The PDK used here is ASAP7 with modified .lib files: the timing, capacitance and power values were changed, while the .lef, .gds and wire RC files are unchanged. All results below are for the modified .lib, and differ from what the original PDK gives.

File: config.mk
export PLATFORM = asap7
export DESIGN_NAME = alu_arbiter_flat
export DESIGN_NICKNAME = d
export VERILOG_FILES = /design/src/rtl/alu_arbiter_if.sv /design/src/rtl/alu_arbiter.sv /design/src/flat_wrapper.sv
export SDC_FILE = /design/constraint.sdc
export NUM_CORES = 1
export LEC_CHECK = 0
export ABC_AREA = 1
export BC_NLDM_LIB_FILES = /design/modified/asap7sc7p5t_AO_RVT_FF_nldm_211120.lib /design/modified/asap7sc7p5t_INVBUF_RVT_FF_nldm_220122.lib /design/modified/asap7sc7p5t_OA_RVT_FF_nldm_211120.lib /design/modified/asap7sc7p5t_SIMPLE_RVT_FF_nldm_211120.lib /design/modified/asap7sc7p5t_SEQ_RVT_FF_nldm_220123.lib
export BUFFER_PORTS_ARGS = -buffer_cell BUFx2_ASAP7_75t_R
export CORE_MARGIN = 1
export CORE_UTILIZATION = 51
export CORNER = BC
export CTS_CLUSTER_DIAMETER = 15
export DETAILED_ROUTE_END_ITERATION = 10
export GPL_TIMING_DRIVEN = 0
export PLACE_DENSITY = 0.83
export SLEW_MARGIN = 40
export SYNTH_ARGS = -nofsm -noshare
export SYNTH_HDL_FRONTEND = slang
export SYNTH_SLANG_ARGS = --single-unit
File: constraint.sdc
# times in ps, capacitances in fF
create_clock -name clk -period 260 [get_ports clk]
set_clock_uncertainty 20 [all_clocks]
set_input_delay 13 -clock clk [delete_from_list [all_inputs] [get_ports clk]]
set_output_delay 13 -clock clk [all_outputs]
set_load 1 [all_outputs]
File: src/rtl/alu_arbiter_if.sv
// Signal bundle between two requesters, the shared combinational ALU and the
// response consumer; the arbiter side uses the slave modport.
interface alu_arbiter_if;
    logic        req0_valid;
    logic        req0_ready;
    logic [31:0] req0_a;
    logic [31:0] req0_b;
    logic [4:0]  req0_sel;
    logic        req1_valid;
    logic        req1_ready;
    logic [31:0] req1_a;
    logic [31:0] req1_b;
    logic [4:0]  req1_sel;
    logic [31:0] alu_a;
    logic [31:0] alu_b;
    logic [4:0]  alu_sel;
    logic [63:0] alu_out;
    logic        rsp_valid;
    logic        rsp_ready;
    logic        rsp_id;
    logic [63:0] rsp_data;
    logic        rsp_err;

    modport slave (
        input  req0_valid, req0_a, req0_b, req0_sel,
        input  req1_valid, req1_a, req1_b, req1_sel,
        input  alu_out, rsp_ready,
        output req0_ready, req1_ready, alu_a, alu_b, alu_sel,
        output rsp_valid, rsp_id, rsp_data, rsp_err
    );

    modport master (
        output req0_valid, req0_a, req0_b, req0_sel,
        output req1_valid, req1_a, req1_b, req1_sel,
        output alu_out, rsp_ready,
        input  req0_ready, req1_ready, alu_a, alu_b, alu_sel,
        input  rsp_valid, rsp_id, rsp_data, rsp_err
    );
endinterface

File: src/rtl/alu_arbiter.sv
// Round-robin sequencer sharing one combinational ALU between two requesters;
// holds operands for a settle window and returns the captured result.
module alu_arbiter #(
    parameter int unsigned SETTLE_CYCLES = 1,
    parameter int unsigned MAX_SEL       = 14
) (
    input  logic         clk,
    input  logic         rst_n,
    alu_arbiter_if.slave bus
);
    localparam logic [1:0] ST_IDLE  = 2'd0;
    localparam logic [1:0] ST_ISSUE = 2'd1;
    localparam logic [1:0] ST_RESP  = 2'd2;
    localparam int unsigned CNT_W = (SETTLE_CYCLES > 1) ? $clog2(SETTLE_CYCLES) : 1;
    localparam logic [CNT_W-1:0] CNT_LAST = CNT_W'(SETTLE_CYCLES - 1);

    function automatic logic sel_illegal(input logic [4:0] sel);
        return (sel > 5'(MAX_SEL));
    endfunction

    logic [1:0]       state_q, state_d;
    logic             prio_q, prio_d;
    logic [CNT_W-1:0] cnt_q, cnt_d;
    logic [31:0]      alu_a_q, alu_a_d;
    logic [31:0]      alu_b_q, alu_b_d;
    logic [4:0]       alu_sel_q, alu_sel_d;
    logic             rsp_id_q, rsp_id_d;
    logic [63:0]      rsp_data_q, rsp_data_d;
    logic             rsp_err_q, rsp_err_d;
    logic             grant0_s, grant1_s;
    logic [31:0]      pick_a_s, pick_b_s;
    logic [4:0]       pick_sel_s;

    // Grant decision; ready is withheld while reset is asserted
    always_comb begin
        grant0_s = 1'b0;
        grant1_s = 1'b0;
        if (rst_n && (state_q == ST_IDLE)) begin
            if (bus.req0_valid && bus.req1_valid) begin
                grant0_s = ~prio_q;
                grant1_s = prio_q;
            end else begin
                grant0_s = bus.req0_valid;
                grant1_s = bus.req1_valid;
            end
        end else begin
            grant0_s = 1'b0;
            grant1_s = 1'b0;
        end
    end

    // Operand mux for the granted requester
    always_comb begin
        pick_a_s   = bus.req0_a;
        pick_b_s   = bus.req0_b;
        pick_sel_s = bus.req0_sel;
        if (grant1_s) begin
            pick_a_s   = bus.req1_a;
            pick_b_s   = bus.req1_b;
            pick_sel_s = bus.req1_sel;
        end else begin
            pick_a_s   = bus.req0_a;
            pick_b_s   = bus.req0_b;
            pick_sel_s = bus.req0_sel;
        end
    end

    // Next-state logic for the IDLE/ISSUE/RESP sequencer
    always_comb begin
        state_d    = state_q;
        prio_d     = prio_q;
        cnt_d      = cnt_q;
        alu_a_d    = alu_a_q;
        alu_b_d    = alu_b_q;
        alu_sel_d  = alu_sel_q;
        rsp_id_d   = rsp_id_q;
        rsp_data_d = rsp_data_q;
        rsp_err_d  = rsp_err_q;
        case (state_q)
            ST_IDLE: begin
                if (grant0_s || grant1_s) begin
                    rsp_id_d = grant1_s;
                    prio_d   = grant0_s;
                    cnt_d    = '0;
                    // Illegal opcodes bypass the ALU so its inputs stay untouched
                    if (sel_illegal(pick_sel_s)) begin
                        rsp_err_d  = 1'b1;
                        rsp_data_d = 64'h0;
                        state_d    = ST_RESP;
                    end else begin
                        alu_a_d   = pick_a_s;
                        alu_b_d   = pick_b_s;
                        alu_sel_d = pick_sel_s;
                        state_d   = ST_ISSUE;
                    end
                end else begin
                    state_d = ST_IDLE;
                end
            end
            ST_ISSUE: begin
                if (cnt_q == CNT_LAST) begin
                    rsp_data_d = bus.alu_out;
                    rsp_err_d  = 1'b0;
                    state_d    = ST_RESP;
                end else begin
                    cnt_d = cnt_q + CNT_W'(1);
                end
            end
            ST_RESP: begin
                if (bus.rsp_ready) begin
                    state_d = ST_IDLE;
                end else begin
                    state_d = ST_RESP;
                end
            end
            default: state_d = ST_IDLE;
        endcase
    end

    // State and output registers
    always_ff @(posedge clk or negedge rst_n) begin
        if (!rst_n) begin
            state_q    <= ST_IDLE;
            prio_q     <= 1'b0;
            cnt_q      <= '0;
            alu_a_q    <= 32'h0;
            alu_b_q    <= 32'h0;
            alu_sel_q  <= 5'h0;
            rsp_id_q   <= 1'b0;
            rsp_data_q <= 64'h0;
            rsp_err_q  <= 1'b0;
        end else begin
            state_q    <= state_d;
            prio_q     <= prio_d;
            cnt_q      <= cnt_d;
            alu_a_q    <= alu_a_d;
            alu_b_q    <= alu_b_d;
            alu_sel_q  <= alu_sel_d;
            rsp_id_q   <= rsp_id_d;
            rsp_data_q <= rsp_data_d;
            rsp_err_q  <= rsp_err_d;
        end
    end

    assign bus.req0_ready = grant0_s;
    assign bus.req1_ready = grant1_s;
    assign bus.alu_a      = alu_a_q;
    assign bus.alu_b      = alu_b_q;
    assign bus.alu_sel    = alu_sel_q;
    assign bus.rsp_valid  = (state_q == ST_RESP);
    assign bus.rsp_id     = rsp_id_q;
    assign bus.rsp_data   = rsp_data_q;
    assign bus.rsp_err    = rsp_err_q;
endmodule

File: src/flat_wrapper.sv
// flat-port wrapper written by rule: the top's interface ports become plain ports
module alu_arbiter_flat 
#(
    parameter int unsigned SETTLE_CYCLES = 1,
    parameter int unsigned MAX_SEL       = 14
)
  (clk, rst_n, bus_req0_valid, bus_req0_a, bus_req0_b, bus_req0_sel, bus_req1_valid, bus_req1_a, bus_req1_b, bus_req1_sel, bus_alu_out, bus_rsp_ready, bus_req0_ready, bus_req1_ready, bus_alu_a, bus_alu_b, bus_alu_sel, bus_rsp_valid, bus_rsp_id, bus_rsp_data, bus_rsp_err);
  alu_arbiter_if bus_i ();
  input  logic clk;
  input  logic rst_n;
  input wire logic [$bits(bus_i.req0_valid)-1:0] bus_req0_valid;
  input wire logic [$bits(bus_i.req0_a)-1:0] bus_req0_a;
  input wire logic [$bits(bus_i.req0_b)-1:0] bus_req0_b;
  input wire logic [$bits(bus_i.req0_sel)-1:0] bus_req0_sel;
  input wire logic [$bits(bus_i.req1_valid)-1:0] bus_req1_valid;
  input wire logic [$bits(bus_i.req1_a)-1:0] bus_req1_a;
  input wire logic [$bits(bus_i.req1_b)-1:0] bus_req1_b;
  input wire logic [$bits(bus_i.req1_sel)-1:0] bus_req1_sel;
  input wire logic [$bits(bus_i.alu_out)-1:0] bus_alu_out;
  input wire logic [$bits(bus_i.rsp_ready)-1:0] bus_rsp_ready;
  output wire logic [$bits(bus_i.req0_ready)-1:0] bus_req0_ready;
  output wire logic [$bits(bus_i.req1_ready)-1:0] bus_req1_ready;
  output wire logic [$bits(bus_i.alu_a)-1:0] bus_alu_a;
  output wire logic [$bits(bus_i.alu_b)-1:0] bus_alu_b;
  output wire logic [$bits(bus_i.alu_sel)-1:0] bus_alu_sel;
  output wire logic [$bits(bus_i.rsp_valid)-1:0] bus_rsp_valid;
  output wire logic [$bits(bus_i.rsp_id)-1:0] bus_rsp_id;
  output wire logic [$bits(bus_i.rsp_data)-1:0] bus_rsp_data;
  output wire logic [$bits(bus_i.rsp_err)-1:0] bus_rsp_err;
  assign bus_i.req0_valid = bus_req0_valid;
  assign bus_i.req0_a = bus_req0_a;
  assign bus_i.req0_b = bus_req0_b;
  assign bus_i.req0_sel = bus_req0_sel;
  assign bus_i.req1_valid = bus_req1_valid;
  assign bus_i.req1_a = bus_req1_a;
  assign bus_i.req1_b = bus_req1_b;
  assign bus_i.req1_sel = bus_req1_sel;
  assign bus_i.alu_out = bus_alu_out;
  assign bus_i.rsp_ready = bus_rsp_ready;
  assign bus_req0_ready = bus_i.req0_ready;
  assign bus_req1_ready = bus_i.req1_ready;
  assign bus_alu_a = bus_i.alu_a;
  assign bus_alu_b = bus_i.alu_b;
  assign bus_alu_sel = bus_i.alu_sel;
  assign bus_rsp_valid = bus_i.rsp_valid;
  assign bus_rsp_id = bus_i.rsp_id;
  assign bus_rsp_data = bus_i.rsp_data;
  assign bus_rsp_err = bus_i.rsp_err;
  alu_arbiter #(.SETTLE_CYCLES(SETTLE_CYCLES), .MAX_SEL(MAX_SEL)) u_core (.clk(clk), .rst_n(rst_n), .bus(bus_i));
endmodule
File: asap7_excerpts/config.mk
# From asap7/config.mk (excerpt)
# A value set with ?= is a default, which the design's own settings replace.
export DONT_USE_CELLS          = *x1p*_ASAP7* *xp*_ASAP7*
export DONT_USE_CELLS          += SDF* ICG*
export PLACE_DENSITY ?= 0.60
export MIN_ROUTING_LAYER       ?= M2
export MIN_CLK_ROUTING_LAYER   ?= M4
export MAX_ROUTING_LAYER       ?= M7
File: asap7_excerpts/tech.lef
# From asap7/lef/asap7_tech_1x_201209.lef (excerpt)
LAYER M1
  TYPE ROUTING ;
  DIRECTION VERTICAL ;
  PITCH 0.036 ;
  WIDTH 0.018 ;
END M1
LAYER M2
  TYPE ROUTING ;
  DIRECTION HORIZONTAL ;
  WIDTH 0.018 ;
  PITCH 0.045 0.036 ;
END M2
LAYER M3
  TYPE ROUTING ;
  DIRECTION VERTICAL ;
  PITCH 0.036 ;
  WIDTH 0.018 ;
END M3
LAYER M4
  TYPE ROUTING ;
  DIRECTION HORIZONTAL ;
  PITCH 0.048 ;
  WIDTH 0.024 ;
END M4
LAYER M5
  TYPE ROUTING ;
  DIRECTION VERTICAL ;
  PITCH 0.048 ;
  WIDTH 0.024 ;
END M5
LAYER M6
  TYPE ROUTING ;
  DIRECTION HORIZONTAL ;
  PITCH 0.064 ;
  WIDTH 0.032 ;
END M6
LAYER M7
  TYPE ROUTING ;
  DIRECTION VERTICAL ;
  PITCH 0.064 ;
  WIDTH 0.032 ;
  TYPE ROUTING ;
  DIRECTION VERTICAL ;
END M7
# From asap7/lef/asap7sc7p5t_28_R_1x_220121a.lef (excerpt)
SITE asap7sc7p5t
  CLASS CORE ;
  SIZE 0.054 BY 0.270 ;
END asap7sc7p5t
File: asap7_excerpts/setRC.tcl
# From asap7/setRC.tcl (excerpt)
# Resistance in kohm and capacitance in fF, per um of wire. Final timing uses extracted values instead.
set_layer_rc -layer M2 -resistance 4.62311E-02 -capacitance 1.84542E-01
set_layer_rc -layer M3 -resistance 3.63251E-02 -capacitance 1.53955E-01
set_layer_rc -layer M4 -resistance 2.03083E-02 -capacitance 1.89434E-01
set_layer_rc -layer M5 -resistance 1.93005E-02 -capacitance 1.71593E-01
set_layer_rc -layer M6 -resistance 1.18619E-02 -capacitance 1.76146E-01
set_layer_rc -layer M7 -resistance 1.25311E-02 -capacitance 1.47030E-01
set_wire_rc -signal -resistance 3.23151E-02 -capacitance 1.73323E-01
set_wire_rc -clock -resistance 5.13971E-02 -capacitance 1.44549E-01
File: asap7_excerpts/modified/cells.lib
/* modified .lib: these are not the original PDK's values */
/* Excerpt of the modified library that the flow read. Cells: for some kinds of gate, the type with
   the most total area after synthesis of run 1. It also covers part of the worst setup path after
   synthesis of run 1. Delay tables are given for some arcs of that path, cut to the rows and
   columns near its slews and loads. Further tables are examples, with their first few index points
   only. Units and nominal conditions, the same in each file, are given once. Other cells,
   attributes and tables are omitted. */
/* /design/modified/asap7sc7p5t_AO_RVT_FF_nldm_211120.lib (modified) */
library (asap7sc7p5t_AO_RVT_FF_nldm_211120) {
  delay_model : table_lookup;
  capacitive_load_unit (1,ff);
  leakage_power_unit : "1pW";
  time_unit : "1ps";
  voltage_unit : "1V";
  nom_voltage : 0.77;
  lu_table_template (delay_template_7x7_x1) {
    variable_1 : input_net_transition;
    variable_2 : total_output_net_capacitance;
  }
  power_lut_template (power_template_7x7_x1) {
    variable_1 : input_transition_time;
    variable_2 : total_output_net_capacitance;
  }
  cell (AO21x1_ASAP7_75t_R) {
    area : 0.08748;
    pin (Y) {
      direction : output;
      function : "(A1 * A2) + (B)";
      max_capacitance : 46.08;
      timing () {
        related_pin : "A2";
        timing_sense : positive_unate;
        timing_type : combinational;
        cell_fall (delay_template_7x7_x1) {
          index_1 ("5, 10");
          index_2 ("0.72, 1.44");
          values ( \
            "9.86997, 11.4545", \
            "10.8732, 12.4517" \
          );
        }
      }
    }
    pin (A1) {
      direction : input;
      capacitance : 0.502206;
      rise_capacitance : 0.502206;
      fall_capacitance : 0.495394;
    }
    pin (A2) {
      direction : input;
      capacitance : 0.51368;
      rise_capacitance : 0.51368;
      fall_capacitance : 0.513541;
    }
    pin (B) {
      direction : input;
      capacitance : 0.513915;
      rise_capacitance : 0.507723;
      fall_capacitance : 0.513915;
    }
  }
  cell (AOI21x1_ASAP7_75t_R) {
    area : 0.11664;
    leakage_power () {
      value : 117.957;
    }
    pin (Y) {
      direction : output;
      function : "(!A1 * !B) + (!A2 * !B)";
      max_capacitance : 23.04;
      timing () {
        related_pin : "A2";
        timing_sense : negative_unate;
        timing_type : combinational;
        cell_rise (delay_template_7x7_x1) {
          index_1 ("5, 10");
          index_2 ("0.72, 1.44, 2.88");
          values ( \
            "5.53044, 6.8897, 9.59154", \
            "6.40609, 7.78384, 10.4834" \
          );
        }
        cell_fall (delay_template_7x7_x1) {
          index_1 ("5, 10, 20");
          index_2 ("0.72, 1.44, 2.88");
          values ( \
            "4.41157, 5.50261, 7.63084", \
            "5.05826, 6.21416, 8.36054", \
            "6.02761, 7.33424, 9.71477" \
          );
        }
      }
      internal_power () {
        related_pin : "B";
        when : "(!A1 * !A2)";
        rise_power (power_template_7x7_x1) {
          index_1 ("5, 10");
          index_2 ("0.36, 0.72");
          values ( \
            "0.386512, 0.392203", \
            "0.380007, 0.383165" \
          );
        }
      }
    }
    pin (A1) {
      direction : input;
      capacitance : 1.00423;
      rise_capacitance : 0.990857;
      fall_capacitance : 1.00423;
    }
    pin (A2) {
      direction : input;
      capacitance : 0.882714;
      rise_capacitance : 0.88196;
      fall_capacitance : 0.882714;
    }
    pin (B) {
      direction : input;
      capacitance : 1.00571;
      rise_capacitance : 1.00571;
      fall_capacitance : 1.0037;
    }
  }
}
/* /design/modified/asap7sc7p5t_INVBUF_RVT_FF_nldm_220122.lib (modified) */
library (asap7sc7p5t_INVBUF_RVT_FF_nldm_211120) {
  lu_table_template (delay_template_7x7_x1) {
    variable_1 : input_net_transition;
    variable_2 : total_output_net_capacitance;
  }
  cell (BUFx2_ASAP7_75t_R) {
    area : 0.0729;
    leakage_power () {
      value : 96.5462;
    }
    pin (Y) {
      direction : output;
      function : "A";
      max_capacitance : 92.16;
    }
    pin (A) {
      direction : input;
      capacitance : 0.605894;
      rise_capacitance : 0.605894;
      fall_capacitance : 0.605541;
    }
  }
  cell (BUFx3_ASAP7_75t_R) {
    area : 0.08748;
    pin (Y) {
      direction : output;
      function : "A";
      max_capacitance : 92.16;
      timing () {
        related_pin : "A";
        timing_sense : positive_unate;
        timing_type : combinational;
        cell_rise (delay_template_7x7_x1) {
          index_1 ("5, 10");
          index_2 ("5.76, 11.52");
          values ( \
            "14.0666, 18.6904", \
            "15.368, 19.9852" \
          );
        }
      }
    }
    pin (A) {
      direction : input;
      capacitance : 0.728189;
      rise_capacitance : 0.728034;
      fall_capacitance : 0.728189;
    }
  }
  cell (INVx1_ASAP7_75t_R) {
    area : 0.04374;
    leakage_power () {
      value : 51.5336;
    }
    pin (Y) {
      direction : output;
      function : "!A";
      max_capacitance : 46.08;
      timing () {
        related_pin : "A";
        timing_sense : negative_unate;
        timing_type : combinational;
        cell_fall (delay_template_7x7_x1) {
          index_1 ("5, 10, 20, 40");
          index_2 ("0.72, 1.44, 2.88, 5.76");
          values ( \
            "2.95694, 4.01864, 6.12949, 10.3315", \
            "3.72357, 5.00013, 7.16291, 11.324", \
            "4.68808, 6.40093, 9.04611, 13.387", \
            "5.89114, 8.20052, 11.7774, 17.1674" \
          );
        }
      }
    }
    pin (A) {
      direction : input;
      capacitance : 0.670042;
      rise_capacitance : 0.670004;
      fall_capacitance : 0.670042;
    }
  }
}
/* /design/modified/asap7sc7p5t_SIMPLE_RVT_FF_nldm_211120.lib (modified) */
library (asap7sc7p5t_SIMPLE_RVT_FF_nldm_250407) {
  lu_table_template (delay_template_7x7) {
    variable_1 : input_net_transition;
    variable_2 : total_output_net_capacitance;
  }
  power_lut_template (power_template_7x7) {
    variable_1 : input_transition_time;
    variable_2 : total_output_net_capacitance;
  }
  cell (AND2x4_ASAP7_75t_R) {
    area : 0.1458;
    pin (Y) {
      direction : output;
      function : "(A * B)";
      max_capacitance : 184.32;
      timing () {
        related_pin : "A";
        timing_sense : positive_unate;
        timing_type : combinational;
        cell_rise (delay_template_7x7) {
          index_1 ("5, 10, 20");
          index_2 ("5.76, 11.52, 23.04");
          values ( \
            "10.3277, 13.0015, 17.9108", \
            "10.9323, 13.6074, 18.5224", \
            "11.9964, 14.6908, 19.6081" \
          );
        }
      }
    }
    pin (A) {
      direction : input;
      capacitance : 1.15086;
      rise_capacitance : 1.15086;
      fall_capacitance : 1.12779;
    }
    pin (B) {
      direction : input;
      capacitance : 1.10905;
      rise_capacitance : 1.10708;
      fall_capacitance : 1.10905;
    }
  }
  cell (AND3x1_ASAP7_75t_R) {
    area : 0.08748;
    cell_leakage_power : 66.4168;
    leakage_power () {
      value : 66.4168;
    }
    pin (Y) {
      direction : output;
      function : "(A * B * C)";
      max_capacitance : 46.08;
      internal_power () {
        related_pin : "C";
        rise_power (power_template_7x7) {
          index_1 ("5, 10");
          index_2 ("0.72, 1.44, 2.88");
          values ( \
            "0.31867, 0.327324, 0.337767", \
            "0.309273, 0.317834, 0.32831" \
          );
        }
      }
    }
    pin (A) {
      direction : input;
      capacitance : 0.666388;
      rise_capacitance : 0.66547;
      fall_capacitance : 0.666388;
    }
    pin (B) {
      direction : input;
      capacitance : 0.624696;
      rise_capacitance : 0.624696;
      fall_capacitance : 0.613302;
    }
    pin (C) {
      direction : input;
      capacitance : 0.658325;
      rise_capacitance : 0.658325;
      fall_capacitance : 0.646148;
    }
  }
  cell (NAND2x1_ASAP7_75t_R) {
    area : 0.08748;
    cell_leakage_power : 146.776;
    leakage_power () {
      value : 146.776;
    }
    pin (Y) {
      direction : output;
      function : "(!A) + (!B)";
      max_capacitance : 46.08;
      timing () {
        related_pin : "A";
        timing_sense : negative_unate;
        timing_type : combinational;
        cell_rise (delay_template_7x7) {
          index_1 ("5, 10");
          index_2 ("0.72, 1.44, 2.88");
          values ( \
            "7.52229, 9.46448, 13.2398", \
            "9.11216, 11.066, 14.867" \
          );
        }
      }
    }
    pin (A) {
      direction : input;
      capacitance : 1.12214;
      rise_capacitance : 1.12214;
      fall_capacitance : 1.08712;
    }
    pin (B) {
      direction : input;
      capacitance : 1.12377;
      rise_capacitance : 1.1221;
      fall_capacitance : 1.12377;
    }
  }
  cell (NOR2x1_ASAP7_75t_R) {
    area : 0.08748;
    cell_leakage_power : 63.7633;
    leakage_power () {
      value : 63.7633;
    }
    pin (Y) {
      direction : output;
      function : "(!A * !B)";
      max_capacitance : 46.08;
      timing () {
        related_pin : "A";
        timing_sense : negative_unate;
        timing_type : combinational;
        cell_rise (delay_template_7x7) {
          index_1 ("5, 10");
          index_2 ("0.72, 1.44");
          values ( \
            "7.68816, 9.82867", \
            "9.06912, 11.278" \
          );
        }
      }
    }
    pin (A) {
      direction : input;
      capacitance : 1.10033;
      rise_capacitance : 1.06328;
      fall_capacitance : 1.10033;
    }
    pin (B) {
      direction : input;
      capacitance : 1.11523;
      rise_capacitance : 1.11523;
      fall_capacitance : 1.11325;
    }
  }
  cell (TIEHIx1_ASAP7_75t_R) {
    area : 0.04374;
    cell_leakage_power : 0.804307;
    leakage_power () {
      value : 0.804307;
    }
    pin (H) {
      direction : output;
      function : "1";
    }
  }
}
/* /design/modified/asap7sc7p5t_SEQ_RVT_FF_nldm_220123.lib (modified) */
library (asap7sc7p5t_SEQ_RVT_FF_nldm_220123) {
  lu_table_template (delay_template_7x7) {
    variable_1 : input_net_transition;
    variable_2 : total_output_net_capacitance;
  }
  power_lut_template (passive_power_template_7x1) {
    variable_1 : input_transition_time;
  }
  cell (DFFASRHQNx1_ASAP7_75t_R) {
    area : 0.37908;
    leakage_power () {
      value : 190.671;
    }
    pin (QN) {
      direction : output;
      function : "IQN";
      max_capacitance : 46.08;
      timing () {
        related_pin : "CLK";
        timing_sense : non_unate;
        timing_type : rising_edge;
        cell_rise (delay_template_7x7) {
          index_1 ("5, 10, 20");
          index_2 ("1.44, 2.88, 5.76");
          values ( \
            "44.5234, 50.9359, 61.5817", \
            "46.2011, 52.6167, 63.2603", \
            "49.1801, 55.5952, 66.2421" \
          );
        }
      }
    }
    pin (CLK) {
      direction : input;
      capacitance : 0.467931;
      rise_capacitance : 0.467931;
      fall_capacitance : 0.467751;
      internal_power () {
        when : "(!D * !RESETN * !SETN * !QN)";
        rise_power (passive_power_template_7x1) {
          index_1 ("5, 10");
          values ( \
            "0.4014, 0.395592" \
          );
        }
      }
    }
    pin (D) {
      direction : input;
      capacitance : 0.579789;
      rise_capacitance : 0.579789;
      fall_capacitance : 0.577075;
    }
    pin (RESETN) {
      direction : input;
      capacitance : 0.746705;
      rise_capacitance : 0.746705;
      fall_capacitance : 0.744282;
    }
    pin (SETN) {
      direction : input;
      capacitance : 1.08295;
      rise_capacitance : 1.08076;
      fall_capacitance : 1.08295;
    }
    ff (IQN,IQNN) {
      clear : "!SETN";
      clocked_on : "CLK";
      next_state : "!D";
      preset : "!RESETN";
    }
  }
}
# results with the modified .lib
=== Yosys cells after proc, flatten, opt, wreduce, memory -nomap -nowiden ===
Index checks and enable logic that the tools add are counted.

* Register bits after elaboration: 139
* Input port bits: 207
* Logic and storage cells: 50
* Output and inout bits: 138

* $lt $le $gt $ge: 1
* Equality and inequality tests: 5
* $add $sub $neg: 1
* Mux-type cells: 23
* Reduce and logical (&&, ||, !) cells: 9
* Bitwise operators: 2

{| class="wikitable"
|+ Operator list
! kind !! count
|-
| 64-bit two-way mux || 3
|-
| 64-bit case mux with 2 select lines || 1
|-
| 32-bit two-way mux || 2
|-
| 1-bit two-way mux || 9
|-
| 2-bit two-way mux || 4
|-
| 2-bit inequality test (second input constant) || 3
|-
| 2-bit case mux with 3 select lines || 1
|-
| 5-bit by 4-bit greater-than comparator with 1-bit output (second input constant) || 1
|-
| 5-bit two-way mux || 1
|-
| 1-bit case mux with 2 select lines || 2
|-
| 2-bit AND reduction || 2
|-
| 4-bit AND reduction || 1
|-
| 3-bit AND reduction || 1
|-
| 2-bit by 1-bit equality test with 1-bit output (second input constant) || 1
|-
| 2-bit equality test (second input constant) || 1
|-
| 1-bit logical AND || 2
|-
| 2-bit logical NOT || 1
|-
| 1-bit NOT || 2
|-
| 2-bit nonzero test || 1
|-
| 1-bit adder (second input constant) || 1
|-
| 1-bit logical OR || 1
|}

=== Depth between registers and ports, before layout ===
Gate-level depths: netlist of run 1.

* Word-level depth: 8
* Depth in mapped cells: 12
* Mapped depth without buffers: 10

=== Worst setup path after synthesis of run 1 ===
Ideal clock, no wire load.

* Kind: reg-to-reg
* From: register u_core.state_q[1]
* To: register u_core.rsp_data_q[0], in the netlist u_core.bus.rsp_data[0]
* Buffers on the path: 3
* Cell stages (with the launch flop): 13
* Arrival: 174.0 ps
* Setup time: 15.8 ps
* Slack: 50.2 ps
* Data required time: 224.2 ps
* Period minus slack after synthesis: 209.8 ps
* Cell sequence: DFFASRHQNx1 > AND3x1 > BUFx3 > AND2x4 > INVx1 > AO21x1 > AOI21x1 > INVx1 > AOI21x1 > BUFx6f > BUFx6f > AOI21x1 > INVx2

* Word-level cells in the longest chain between the ends: 7
* Elaborated cells between the ends (all ways): 14
* Classes of those cells: 1 x order compare; 4 x eq/ne; 4 x mux; 5 x reduce/logical

{| class="wikitable"
|+ Ends and longest elaborated chain
! element !! RTL line !! source
|-
| start: declaration || alu_arbiter.sv:21 || <nowiki>logic [1:0] state_q, state_d;</nowiki>
|-
| start signal: assignment || alu_arbiter.sv:133 || <nowiki>state_q <= state_d;</nowiki>
|-
| 2-bit logical NOT * || alu_arbiter.sv:38 || <nowiki>if (rst_n && (state_q == ST_IDLE)) begin</nowiki>
|-
| 1-bit logical AND * || alu_arbiter.sv:38 ||
|-
| 1-bit two-way mux * || alu_arbiter.sv:38 ||
|-
| net bus_req1_ready || flat_wrapper.sv:22 || <nowiki>output wire logic [$bits(bus_i.req1_ready)-1:0] bus_req1_ready;</nowiki>
|-
| 5-bit two-way mux || alu_arbiter.sv:57 || <nowiki>if (grant1_s) begin</nowiki>
|-
| 5-bit by 4-bit greater-than comparator with 1-bit output || alu_arbiter.sv:18 || <nowiki>return (sel > 5'(MAX_SEL));</nowiki>
|-
| 2-bit inequality test (no source line) || n/a ||
|-
| 4-bit AND reduction (no source line) * || n/a ||
|-
| end signal: assignment || alu_arbiter.sv:140 || <nowiki>rsp_data_q <= rsp_data_d;</nowiki>
|-
| end: declaration || alu_arbiter.sv:28 || <nowiki>logic [63:0] rsp_data_q, rsp_data_d;</nowiki>
|}

Mark *: on every way through the listed nets, which the timed path passes. The rest lies on a longest branch.
A chain may end at the register's enable or synchronous reset.

=== Final worst setup path of run 1 ===
* From: input port rst_n
* To: register u_core.rsp_data_q[27], in the netlist u_core.bus.rsp_data[27]

* Word-level cells in the longest chain between the ends: 6
* Elaborated cells between the ends (all ways): 9
* Classes of those cells: 1 x order compare; 2 x eq/ne; 3 x mux; 3 x reduce/logical

{| class="wikitable"
|+ Ends and longest elaborated chain
! element !! RTL line !! source
|-
| start: declaration || flat_wrapper.sv:10 || <nowiki>input logic rst_n;</nowiki>
|-
| 1-bit logical AND * || alu_arbiter.sv:38 ||
|-
| 1-bit two-way mux || alu_arbiter.sv:38 ||
|-
| 5-bit two-way mux || alu_arbiter.sv:57 ||
|-
| 5-bit by 4-bit greater-than comparator with 1-bit output || alu_arbiter.sv:18 ||
|-
| 2-bit inequality test (no source line) || n/a ||
|-
| 4-bit AND reduction (no source line) * || n/a ||
|}

Mark *: on every way between the ends. The rest lies on a longest branch, timed or not.

=== The excerpt's cells in the synthesized netlist of run 1 ===
{| class="wikitable"
|+ Instances and area
! library cell !! count !! area (µm²)
|-
| DFFASRHQNx1 || 138 || 52.313
|-
| AOI21x1 || 209 || 24.378
|-
| AND3x1 || 199 || 17.409
|-
| INVx1 || 153 || 6.692
|-
| BUFx2 || 50 || 3.645
|-
| BUFx3 || 5 || 0.437
|-
| AND2x4 || 2 || 0.292
|-
| AO21x1 || 3 || 0.262
|-
| NAND2x1 || 3 || 0.262
|-
| NOR2x1 || 2 || 0.175
|-
| TIEHIx1 || 1 || 0.044
|-
| other types (3) || 75 || 5.278
|-
| total || 840 || 111.187
|}

=== Cell delays on the worst setup path before layout of run 1 ===
Ideal clock, no wire load.

* Kind: reg-to-reg
* Clock arrival at the launching flip-flop: 0.0 ps

{| class="wikitable"
|+ Arcs
! library cell !! pins !! edges !! input slew (ps) !! fanout !! output load (fF) !! cell delay (ps) !! output arrival (ps)
|-
| DFFASRHQNx1 || CLK->QN || rise->rise || 0.0 || 4 || 2.92 || 49.4 || 49.4
|-
| AND3x1 || A->Y || rise->rise || 30.4 || 1 || 0.73 || 13.4 || 62.8
|-
| BUFx3 || A->Y || rise->rise || 6.0 || 8 || 6.62 || 15.0 || 77.8
|-
| AND2x4 || A->Y || rise->rise || 14.2 || 8 || 6.77 || 11.8 || 89.7
|-
| INVx1 || A->Y || rise->fall || 9.0 || 3 || 1.72 || 5.2 || 94.9
|-
| AO21x1 || A2->Y || fall->fall || 6.7 || 1 || 1.00 || 10.8 || 105.8
|-
| AOI21x1 || B->Y || fall->rise || 6.2 || 7 || 4.97 || 13.8 || 119.6
|-
| INVx1 || A->Y || rise->fall || 24.6 || 2 || 2.01 || 7.9 || 127.5
|-
| AOI21x1 || A2->Y || fall->rise || 9.8 || 1 || 1.40 || 7.7 || 135.2
|-
| BUFx6f || A->Y || rise->rise || 10.2 || 10 || 11.93 || 15.3 || 150.5
|-
| BUFx6f || A->Y || rise->rise || 13.3 || 10 || 8.82 || 14.7 || 165.2
|-
| AOI21x1 || A2->Y || rise->fall || 10.7 || 1 || 1.29 || 6.1 || 171.2
|-
| INVx2 || A->Y || fall->rise || 8.2 || 1 || 0.58 || 2.8 || 174.0
|}

* Arrival: 174.0 ps
* Data required time: 224.2 ps
* Slack: 50.2 ps

# results with the modified .lib
==> flow_summary.ini, run 1 <==
[outcome]
outcome = finished with violations
violations = negative hold slack, negative setup slack

[placed_design]
port_buffers = 344
place_inst = 1431
dpl.hpwl_um = 2220
place.gp.congestion = 0.560
placedInstanceArea_um2 = 146

[critical_path]
path_cells = BUFx2, BUFx2, BUFx4, BUFx2, BUFx2, BUFx2, BUFx16f, AND3x1, BUFx4f, AND2x4, INVx1, AO21x1, AOI21x1, INVx1, AOI21x1, BUFx6f, BUFx12f, AOI21x1, BUFx2, INVx2, BUFx2
cp_num_buf_inv = 15
cp.required_ps = 276
cpPeakStageDelay_ps = 16
critical-path-top-delay-family = buffers and inverters
crit_arrival_ps = 282
path_class = in -> reg
path_max_fanout = 40
setup.worst_path.start_class = primary input
cp-end-kind = flip-flop
slowest_stage = BUFx6f
path_common_cell = BUFx2

[layout]
mostFrequentLayoutCell = BUFx2
diodes = 0
mostFrequentLayoutCells = 1048 x BUFx2, 209 x AOI21x1, 199 x AND3x1
final_area_um2 = 200
area_growth_pct = 80.0
fin_util_pct = 93.5
nets = 2208
finalNonFillerCells = 2122
drive_above_1_share_pct = 58.0

[routing]
totalWireLength_um = 5310
antenna_left = 0
m2_length_um = 1290
first_iter_violations = 333
avgRoutedWirePerCell_um = 2.50
wl_m4_um = 983
drc = 0
vias = 14400
wl_m3_um = 2700
firstDrtPassIters = 5
via_per_inst = 6.80

[die]
die_area_um2 = 281
rows = 54
die_y_um = 16.8
boundaryPins = 345
initial_utilization_pct = 51.9
die_w_um = 16.8
core-area_um2 = 214

[cts]
cts_tree = done
cts_max_level = 4
numCtsBuffers = 17
cts-root-buf = BUFx4
clk_latency_ps = 54
cts.sinks = 138
cts_buffer_depth = 2
path_clk_slew_ps = 11

[sta]
fin_setup_tns_ps = -102
slew_headroom_pct = 50.8
worst_slack_ps = -6.03
max_slew.worst_pin.slew_ps = 157
fin_crit_sh_pct = 102
slew_violations = 0
rsz0062_at_grt = yes
final-setup-viol-count = 50
period_minus_slack_ps = 266
fin_hold_ws_ps = -40.7
fmax_ghz = 3.76
hold_viol = 71

[power_and_ir_drop]
power_frac_seq_pct = 32.0
intPower_uw = 3350
p_clk_share_pct = 17.9
p_leak_uw = 0.129
switching_share_pct = 36.2
max-vdd-ir-drop_v = 0.0105
combPwrFrac_pct = 50.1
powerDensity_nw_per_um2 = 26200
power_switching_uw = 1900

[synth]
yosysUniqueCellTypes = 14
syn_inst = 840
yosysTopAreaCell = DFFASRHQNx1
syn_area_per_cell_um2 = 0.132
synth_top_area_share_pct = 47.0
yosysSeqAreaShare_pct = 47.0
synth_area_leaders = DFFASRHQNx1 47%, AOI21x1 22%, AND3x1 16%
yosys_register_bits = 138
synth.cell_area_um2 = 111
yosysWarnings = 1

[grt]
first_global_vias = 10900
track_usage_pct = 16.6
gr-total-overflow = 0
grt_pass1_wl_um = 5920
grt_max_degree = 50

[hold_path]
hold_class = in -> reg

[flow_run]
maxCapViolations = 0
[path summary, 6_finish.rpt]
| check | startpoint | to | slack, ps | cells after the start |
|---|---|---|---|---|
| worst max-delay path | rst_n | u_core.bus.rsp_data[27] | -6 | 21 |
| worst min-delay path | bus_req1_a[16] | u_core.bus.alu_a[16] | -41 | 5 |
| worst max register to register | u_core.state_q[1] | u_core.bus.rsp_data[27] | -2 | 14 |
| worst min register to register | u_core.bus.alu_b[18] | u_core.bus.alu_b[18] | 19 | 1 |
| max in group asynchronous | rst_n | u_core.bus.alu_b[19] | 165 | 8 |
| min in group asynchronous | rst_n | u_core.bus.rsp_data[23] | 3 | 7 |
[synthesized netlist by cell type]
master         n
BUFx2         50
AND3x1       199
TIEHIx1        1
BUFx6f         9
INVx2         62
NOR2x1         2
AND2x2         4
AND2x4         2
DFFASRHQNx1  138
NAND2x1        3
BUFx3          5
INVx1        153
AOI21x1      209
AO21x1         3
[power groups by stage]
| stage | Combinational [uW] | Sequential, uW | Clock (uW) |
|---|---|---|---|
| 6_report | 2630 | 1680 | 942 |
| 5_1_grt | 2690 | 1690 | 958 |
| 4_1_cts | 2150 | 1640 | 923 |
| 3_5_place_dp | 1790 | 1660 | 0 |
| 3_3_place_gp | 1760 | 1660 | 0 |
| 2_1_floorplan | 1190 | 1630 | 0 |
[sequential cells by signal, summed over array words and instances, names as in the netlist]
register,count
u_core.prio_q,1
u_core.bus.rsp_id,1
u_core.bus.rsp_data,64
u_core.bus.alu_b,32
u_core.bus.rsp_err,1
u_core.bus.alu_a,32
u_core.state_q,2
u_core.bus.alu_sel,5
[repair_timing]
item	in CTS	in global routing
setup buffers	0	5
endpoints found under the setup margin	0	58
gates resized for setup	0	2
endpoints found under the hold margin	227	110
hold buffers	296	358
[tightest hold or removal path: stages]
cell	delay, ps
BUFx2	9
AND3x1	6
AOI21x1	4
AND3x1	11
AOI21x1	4
[per-stage QoR]
step | setup WS, ps | hold slack [ps] | total power [uW]
2_1_floorplan | 50.2 | -25.6 | 2820
3_3_place_gp | -104 | 4.15 | 3420
3_5_place_dp | -8.41 | 3.12 | 3440
4_1_cts | 5.35 | -51.0 | 4720
5_1_grt | -5.91 | -41.9 | 5330
6_report | -6.03 | -40.7 | 5250
[metal layers]
layer | up-vias | track usage (%) | share of wire (%)
M1 | 4846 | - | -
M4 | 349 | 8.98 | 19
M5 | 6 | 4.93 | 6.0
M3 | 1950 | 33.8 | 51
M2 | 7277 | 34.1 | 24
M7 | - | 0 | 0.11
M6 | 4 | 0 | 0.057
[cell families (layout without fill, tap and decap cells)]
logic type,after synthesis,after routing,synth area share [%]
DFF,138,138,47.0
buffers and inverters,279,1316,14.1
other,1,138,0.0393
AOI/OAI and AO/OA,212,212,22.2
and+or+nand+nor,210,210,16.6
[layout make-up]
cell class	count	area, um2
fill	543	14.0
inverter	215	10.3
tap	108	3.15
buffer	64	5.54
timing repair buffer	1005	73.9
clock inverter	9	0.802
multi-input combinational	422	43.1
sequential	138	52.3
clock buffer	23	5.02
tie	138	6.04
(Power assumes the default switching activity.)
==> run 2, diff against run 1 <==
--- a/config.mk
+++ b/config.mk
@@ -15,6 +15,7 @@
 export DETAILED_ROUTE_END_ITERATION = 10
 export GPL_TIMING_DRIVEN = 0
 export PLACE_DENSITY = 0.83
+export SETUP_SLACK_MARGIN = 10.0
 export SLEW_MARGIN = 40
 export SYNTH_ARGS = -nofsm -noshare
 export SYNTH_HDL_FRONTEND = slang
# results with the modified .lib
==> flow_summary.ini, run 2 (synthesized netlist as in run 1, its figures left out) <==
[die]
die_y_um = 16.8
initial_utilization_pct = 51.9
core-area_um2 = 214
boundaryPins = 345
die_area_um2 = 281
rows = 54
die_w_um = 16.8

[layout]
fill_cells = 548
mostFrequentLayoutCell = BUFx2
drive_above_1_share_pct = 57.9
final_area_um2 = 199
largest_register_ff_count = 64
nets = 2200
mostFrequentLayoutCells = 1040 x BUFx2, 209 x AOI21x1, 199 x AND3x1
diodes = 0
area_growth_pct = 79.4

[sta]
hold_viol = 69
fin_hold_ws_ps = -41.0
fin_crit_sh_pct = 94.8
slew_headroom_pct = 49.8
period_minus_slack_ps = 246
rsz0062_at_grt = no
max_slew.worst_pin.slew_ps = 161
final-setup-viol-count = 0
fmax_ghz = 4.06
slew_violations = 0

[outcome]
violations = negative hold slack
outcome = finished with violations

[cts]
cts_tree = done
cts_max_level = 4
cts-root-buf = BUFx4
cts_buffer_depth = 2
path_clk_slew_ps = 11
clk_latency_ps = 54
numCtsBuffers = 17
cts.sinks = 138

[routing]
totalWireLength_um = 5280
vias = 14300
first_iter_violations = 469
avgRoutedWirePerCell_um = 2.50
drc = 0
via_per_inst = 6.78
firstDrtPassIters = 4
antenna_left = 0

[critical_path]
cp-end-kind = flip-flop
path_max_fanout = 10
r2r-start = u_core.prio_q
reg2reg_depth = 12
crit_arrival_ps = 265
path_class = reg -> reg
setup.worst_path.start_class = flip-flop
rrSetupSlack_ps = 14
worstReg2RegEnd = u_core.bus.alu_a[13]
cp.required_ps = 279

[hold_path]
whs_endpoint = u_core.bus.alu_b[6]
hold_class = in -> reg
hold_depth = 5
worstHoldStart = bus_req1_b[6]

[flow_run]
maxCapViolations = 0

[grt]
track_usage_pct = 16.1
first_global_vias = 10900
grt_pass1_wl_um = 5780
gr-total-overflow = 0
grt_max_degree = 50

[placed_design]
port_buffers = 344
dpl.hpwl_um = 2220
place.gp.congestion = 0.560
placedInstanceArea_um2 = 146

[power_and_ir_drop]
max-vdd-ir-drop_v = 0.00861
p_leak_uw = 0.128
powerDensity_nw_per_um2 = 25700
## run 2: metrics by stage
| step | cells | power [uW] | worst slack (ps) | util (%) | TNS (ps) |
|---|---|---|---|---|---|
| finish | 2114 | 5130 | 13.5 | 93.1 | 0 |
| global route | 2114 | 5220 | 7.76 | 93.1 | 0 |
| CTS | 1758 | 4640 | 15.1 | 81.0 | 0 |
| detailed placement | 1431 | 3440 | -8.41 | 68.2 | -491 |
| global placement | 1429 | 3420 | -104 | 67.9 | -13232 |
| floorplan | 977 | 2820 | 50.2 | - | 0 |
## run 2: worst max-delay path, cell delays in order, from the launching register on
cell and delay, ps:
DFFASRHQNx1 50, AOI21x1 20, BUFx2 17, AND2x4 11
INVx1 6, AO21x1 12, AOI21x1 12, BUFx2 16
AND2x4 9, INVx2 6, BUFx2 23, AOI21x1 9
BUFx2 12
## run 2: layout make-up
class / instances / area (um2) / share of cell area, %
tap: 108 / 3.15 / 1.58
clock inverter: 9 / 0.802 / 0.402
inverter: 215 / 10.3 / 5.17
buffer: 64 / 5.42 / 2.72
sequential: 138 / 52.3 / 26.2
clock buffer: 23 / 5.02 / 2.51
tie: 138 / 6.04 / 3.03
timing repair buffer: 997 / 73.2 / 36.7
multi-input combinational: 422 / 43.1 / 21.6
## run 2: report_power, final
part / internal, uW / switching (uW) / total (uW)
registers: 1460 / 219 / 1680
clock network: 579 / 366 / 945
logic: 1230 / 1280 / 2510
total: 3270 / 1860 / 5130
## run 2: worst max path at each step
stage                      start                      end  slack (ps)
2_1_floorplan  u_core.state_q[1]   u_core.bus.rsp_data[0]          50
3_5_place_dp               rst_n  u_core.bus.rsp_data[32]          -8
6_report           u_core.prio_q     u_core.bus.alu_a[13]          14
5_1_grt        u_core.state_q[1]     u_core.bus.alu_a[13]           8
4_1_cts        u_core.state_q[1]   u_core.bus.rsp_data[1]          15
3_3_place_gp               rst_n  u_core.bus.rsp_data[55]        -104
## run 2: metal layers
metal | vias to the layer above | share of wire, % | wire, um | track usage (%)
M5 | 4 | 6.9 | 364 | 4.81
M1 | 4830 | - | - | -
M2 | 7146 | 24 | 1250 | 33.3
M6 | 0 | 0.019 | 1 | 0
M4 | 361 | 20 | 1040 | 8.20
M7 | - | 0 | 0 | 0
M3 | 1998 | 50 | 2620 | 33.0
## run 2: timing repair
item                                    CTS  global route
hold endpoints to repair                227           223
hold buffers                            295           353
resized for setup                         0             2
setup buffers                             0             3
endpoints found under the setup margin    0            63
==> run 3, diff against run 2 <==
--- a/config.mk
+++ b/config.mk
@@ -8,13 +8,16 @@
 export ABC_AREA = 1
 export BC_NLDM_LIB_FILES = /design/modified/asap7sc7p5t_AO_RVT_FF_nldm_211120.lib /design/modified/asap7sc7p5t_INVBUF_RVT_FF_nldm_220122.lib /design/modified/asap7sc7p5t_OA_RVT_FF_nldm_211120.lib /design/modified/asap7sc7p5t_SIMPLE_RVT_FF_nldm_211120.lib /design/modified/asap7sc7p5t_SEQ_RVT_FF_nldm_220123.lib
 export BUFFER_PORTS_ARGS = -buffer_cell BUFx2_ASAP7_75t_R
+export CELL_PAD_IN_SITES_DETAIL_PLACEMENT = 0
+export CELL_PAD_IN_SITES_GLOBAL_PLACEMENT = 1
 export CORE_MARGIN = 1
-export CORE_UTILIZATION = 51
+export CORE_UTILIZATION = 38
 export CORNER = BC
 export CTS_CLUSTER_DIAMETER = 15
 export DETAILED_ROUTE_END_ITERATION = 10
 export GPL_TIMING_DRIVEN = 0
-export PLACE_DENSITY = 0.83
+export PLACE_DENSITY_LB_ADDON = 0.1
+export RECOVER_POWER = 50
 export SETUP_SLACK_MARGIN = 10.0
 export SLEW_MARGIN = 40
 export SYNTH_ARGS = -nofsm -noshare
# results with the modified .lib
==> flow_summary.ini, run 3 (synthesized netlist as in run 1, its figures left out) <==
[power_and_ir_drop]
p_leak_uw = 0.126
power_switching_uw = 1600
p_clk_share_pct = 18.0
power_frac_seq_pct = 34.8
switching_share_pct = 33.9
powerDensity_nw_per_um2 = 23600
max-vdd-ir-drop_v = 0.00854
total_power_uw = 4720
combPwrFrac_pct = 47.2
intPower_uw = 3120

[die]
die_w_um = 19.1
die_y_um = 19.1
core-area_um2 = 290
boundaryPins = 345
initial_utilization_pct = 38.3
rows = 63
die_area_um2 = 365

[critical_path]
path_class = reg -> reg
r2r-start = u_core.state_q[1]
crit_arrival_ps = 262
setup.worst_path.start_class = flip-flop
reg2reg_depth = 12
cp-end-kind = flip-flop
worstReg2RegEnd = u_core.bus.alu_a[9]
path_max_fanout = 10
cp.required_ps = 280
rrSetupSlack_ps = 18

[sta]
final-setup-viol-count = 0
fin_crit_sh_pct = 93.2
fin_hold_ws_ps = -42.1
fin_setup_tns_ps = 0
fmax_ghz = 4.13
slew_headroom_pct = 46.2
hold_viol = 84
max_slew.worst_pin.slew_ps = 172
period_minus_slack_ps = 242
rsz0062_at_grt = no
slew_violations = 0

[routing]
firstDrtPassIters = 4
drc = 0
avgRoutedWirePerCell_um = 1.73
totalWireLength_um = 3690
antenna_left = 0
wl_m4_um = 385
vias = 12100
wl_m3_um = 1830
via_per_inst = 5.67
top_layer = M5
first_iter_violations = 214
m2_length_um = 1250

[hold_path]
worstHoldStart = bus_req1_a[19]
whs_endpoint = u_core.bus.alu_a[19]
hold_depth = 5
hold_class = in -> reg

[cts]
cts_max_level = 4
cts_tree = done
ctsResizeCount = 0
path_clk_slew_ps = 11
cts-root-buf = BUFx4
clk_latency_ps = 54
cts_buffer_depth = 2
numCtsBuffers = 17
cts.sinks = 138

[placed_design]
port_buffers = 344
dpl.hpwl_um = 2310
place_inst = 1449
place.gp.congestion = 0.552

[layout]
mostFrequentLayoutCell = BUFx2
fin_util_pct = 68.7
nets = 2208
diodes = 0
drive_above_1_share_pct = 58.0
largest_register_ff_count = 64
area_growth_pct = 79.4
mostFrequentLayoutCells = 1052 x BUFx2, 209 x AOI21x1, 199 x AND3x1
finalNonFillerCells = 2139

[flow_run]
maxCapViolations = 0

[outcome]
violations = negative hold slack
outcome = finished with violations

[grt]
track_usage_pct = 10.7
grt_max_degree = 57
grt_pass1_wl_um = 4980
gr-total-overflow = 0
first_global_vias = 10200
[run 3: cell types whose count changed in the layout (fill, tap and decap cells not counted)]
cell,before,now
BUFx16f,2,0
BUFx24,2,1
INVx4,4,3
BUFx2,1040,1052
BUFx12,3,2
INVx5,0,1
BUFx8,0,1
BUFx3,10,9
INVx6,2,0
INVx3,3,4
[run 3: worst max path at each step]
stage	from	endpoint	slack, ps	depth (start not counted)
6_report	u_core.state_q[1]	u_core.bus.alu_a[9]	18	12
4_1_cts	u_core.state_q[1]	u_core.bus.rsp_data[21]	13	13
3_5_place_dp	rst_n	u_core.bus.rsp_data[62]	19	13
5_1_grt	u_core.state_q[1]	u_core.bus.alu_a[11]	10	12
2_1_floorplan	u_core.state_q[1]	u_core.bus.rsp_data[0]	50	12
3_3_place_gp	rst_n	u_core.bus.rsp_data[53]	-105	13
[run 3: per-stage QoR]
step                      cell area [um2]  setup slack, ps  hold slack, ps
after floorplan                       117             50.2           -25.6
after global placement                146             -105            4.25
after detailed placement              147             18.9           0.921
after CTS                             174             13.4           -48.0
after global routing                  199             9.86           -44.6
final                                 199             17.8           -42.1
[run 3: layout make-up]
class                   instances  area [um2]
fillers                      1585        90.8
repair buffers               1005        73.4
flip-flops and latches        138        52.3
multi-input cells             422        43.1
inverters                     215        10.3
tie cells                     138        6.04
plain buffers                  64        5.39
clock buffers                  23        4.59
well taps                     126        3.67
clock inverters                 8       0.656
[run 3: timing repair]
action                                 CTS  global route
hold buffers                           297           358
setup buffers                            0             4
setup endpoints to repair                0            32
endpoints found under the hold margin  276           139
[run 3: critical path, stage by stage (launching register included)]
cell and delay [ps]:
DFFASRHQNx1 54, AND3x1 14, BUFx3 15, AND2x4 12, INVx1 6, AO21x1 12
AOI21x1 15, BUFx3 15, AND2x4 8, INVx2 6, BUFx2 23, AOI21x1 9
BUFx2 11
[run 3: routing by layer]
metal / GRT usage, % / vias up
M7: 0 / -
M3: 20.3 / 755
M1: - / 4845
M5: 4.63 / 0
M6: 0 / 0
M2: 22.9 / 6307
M4: 4.97 / 223
[run 3: power groups by stage]
stage          clock network [uW]  registers (uW)  logic [uW]
6_report                      849            1640        2230
3_3_place_gp                    0            1660        1790
4_1_cts                       857            1640        2020
3_5_place_dp                    0            1650        1800
5_1_grt                       881            1660        2340
2_1_floorplan                   0            1630        1190
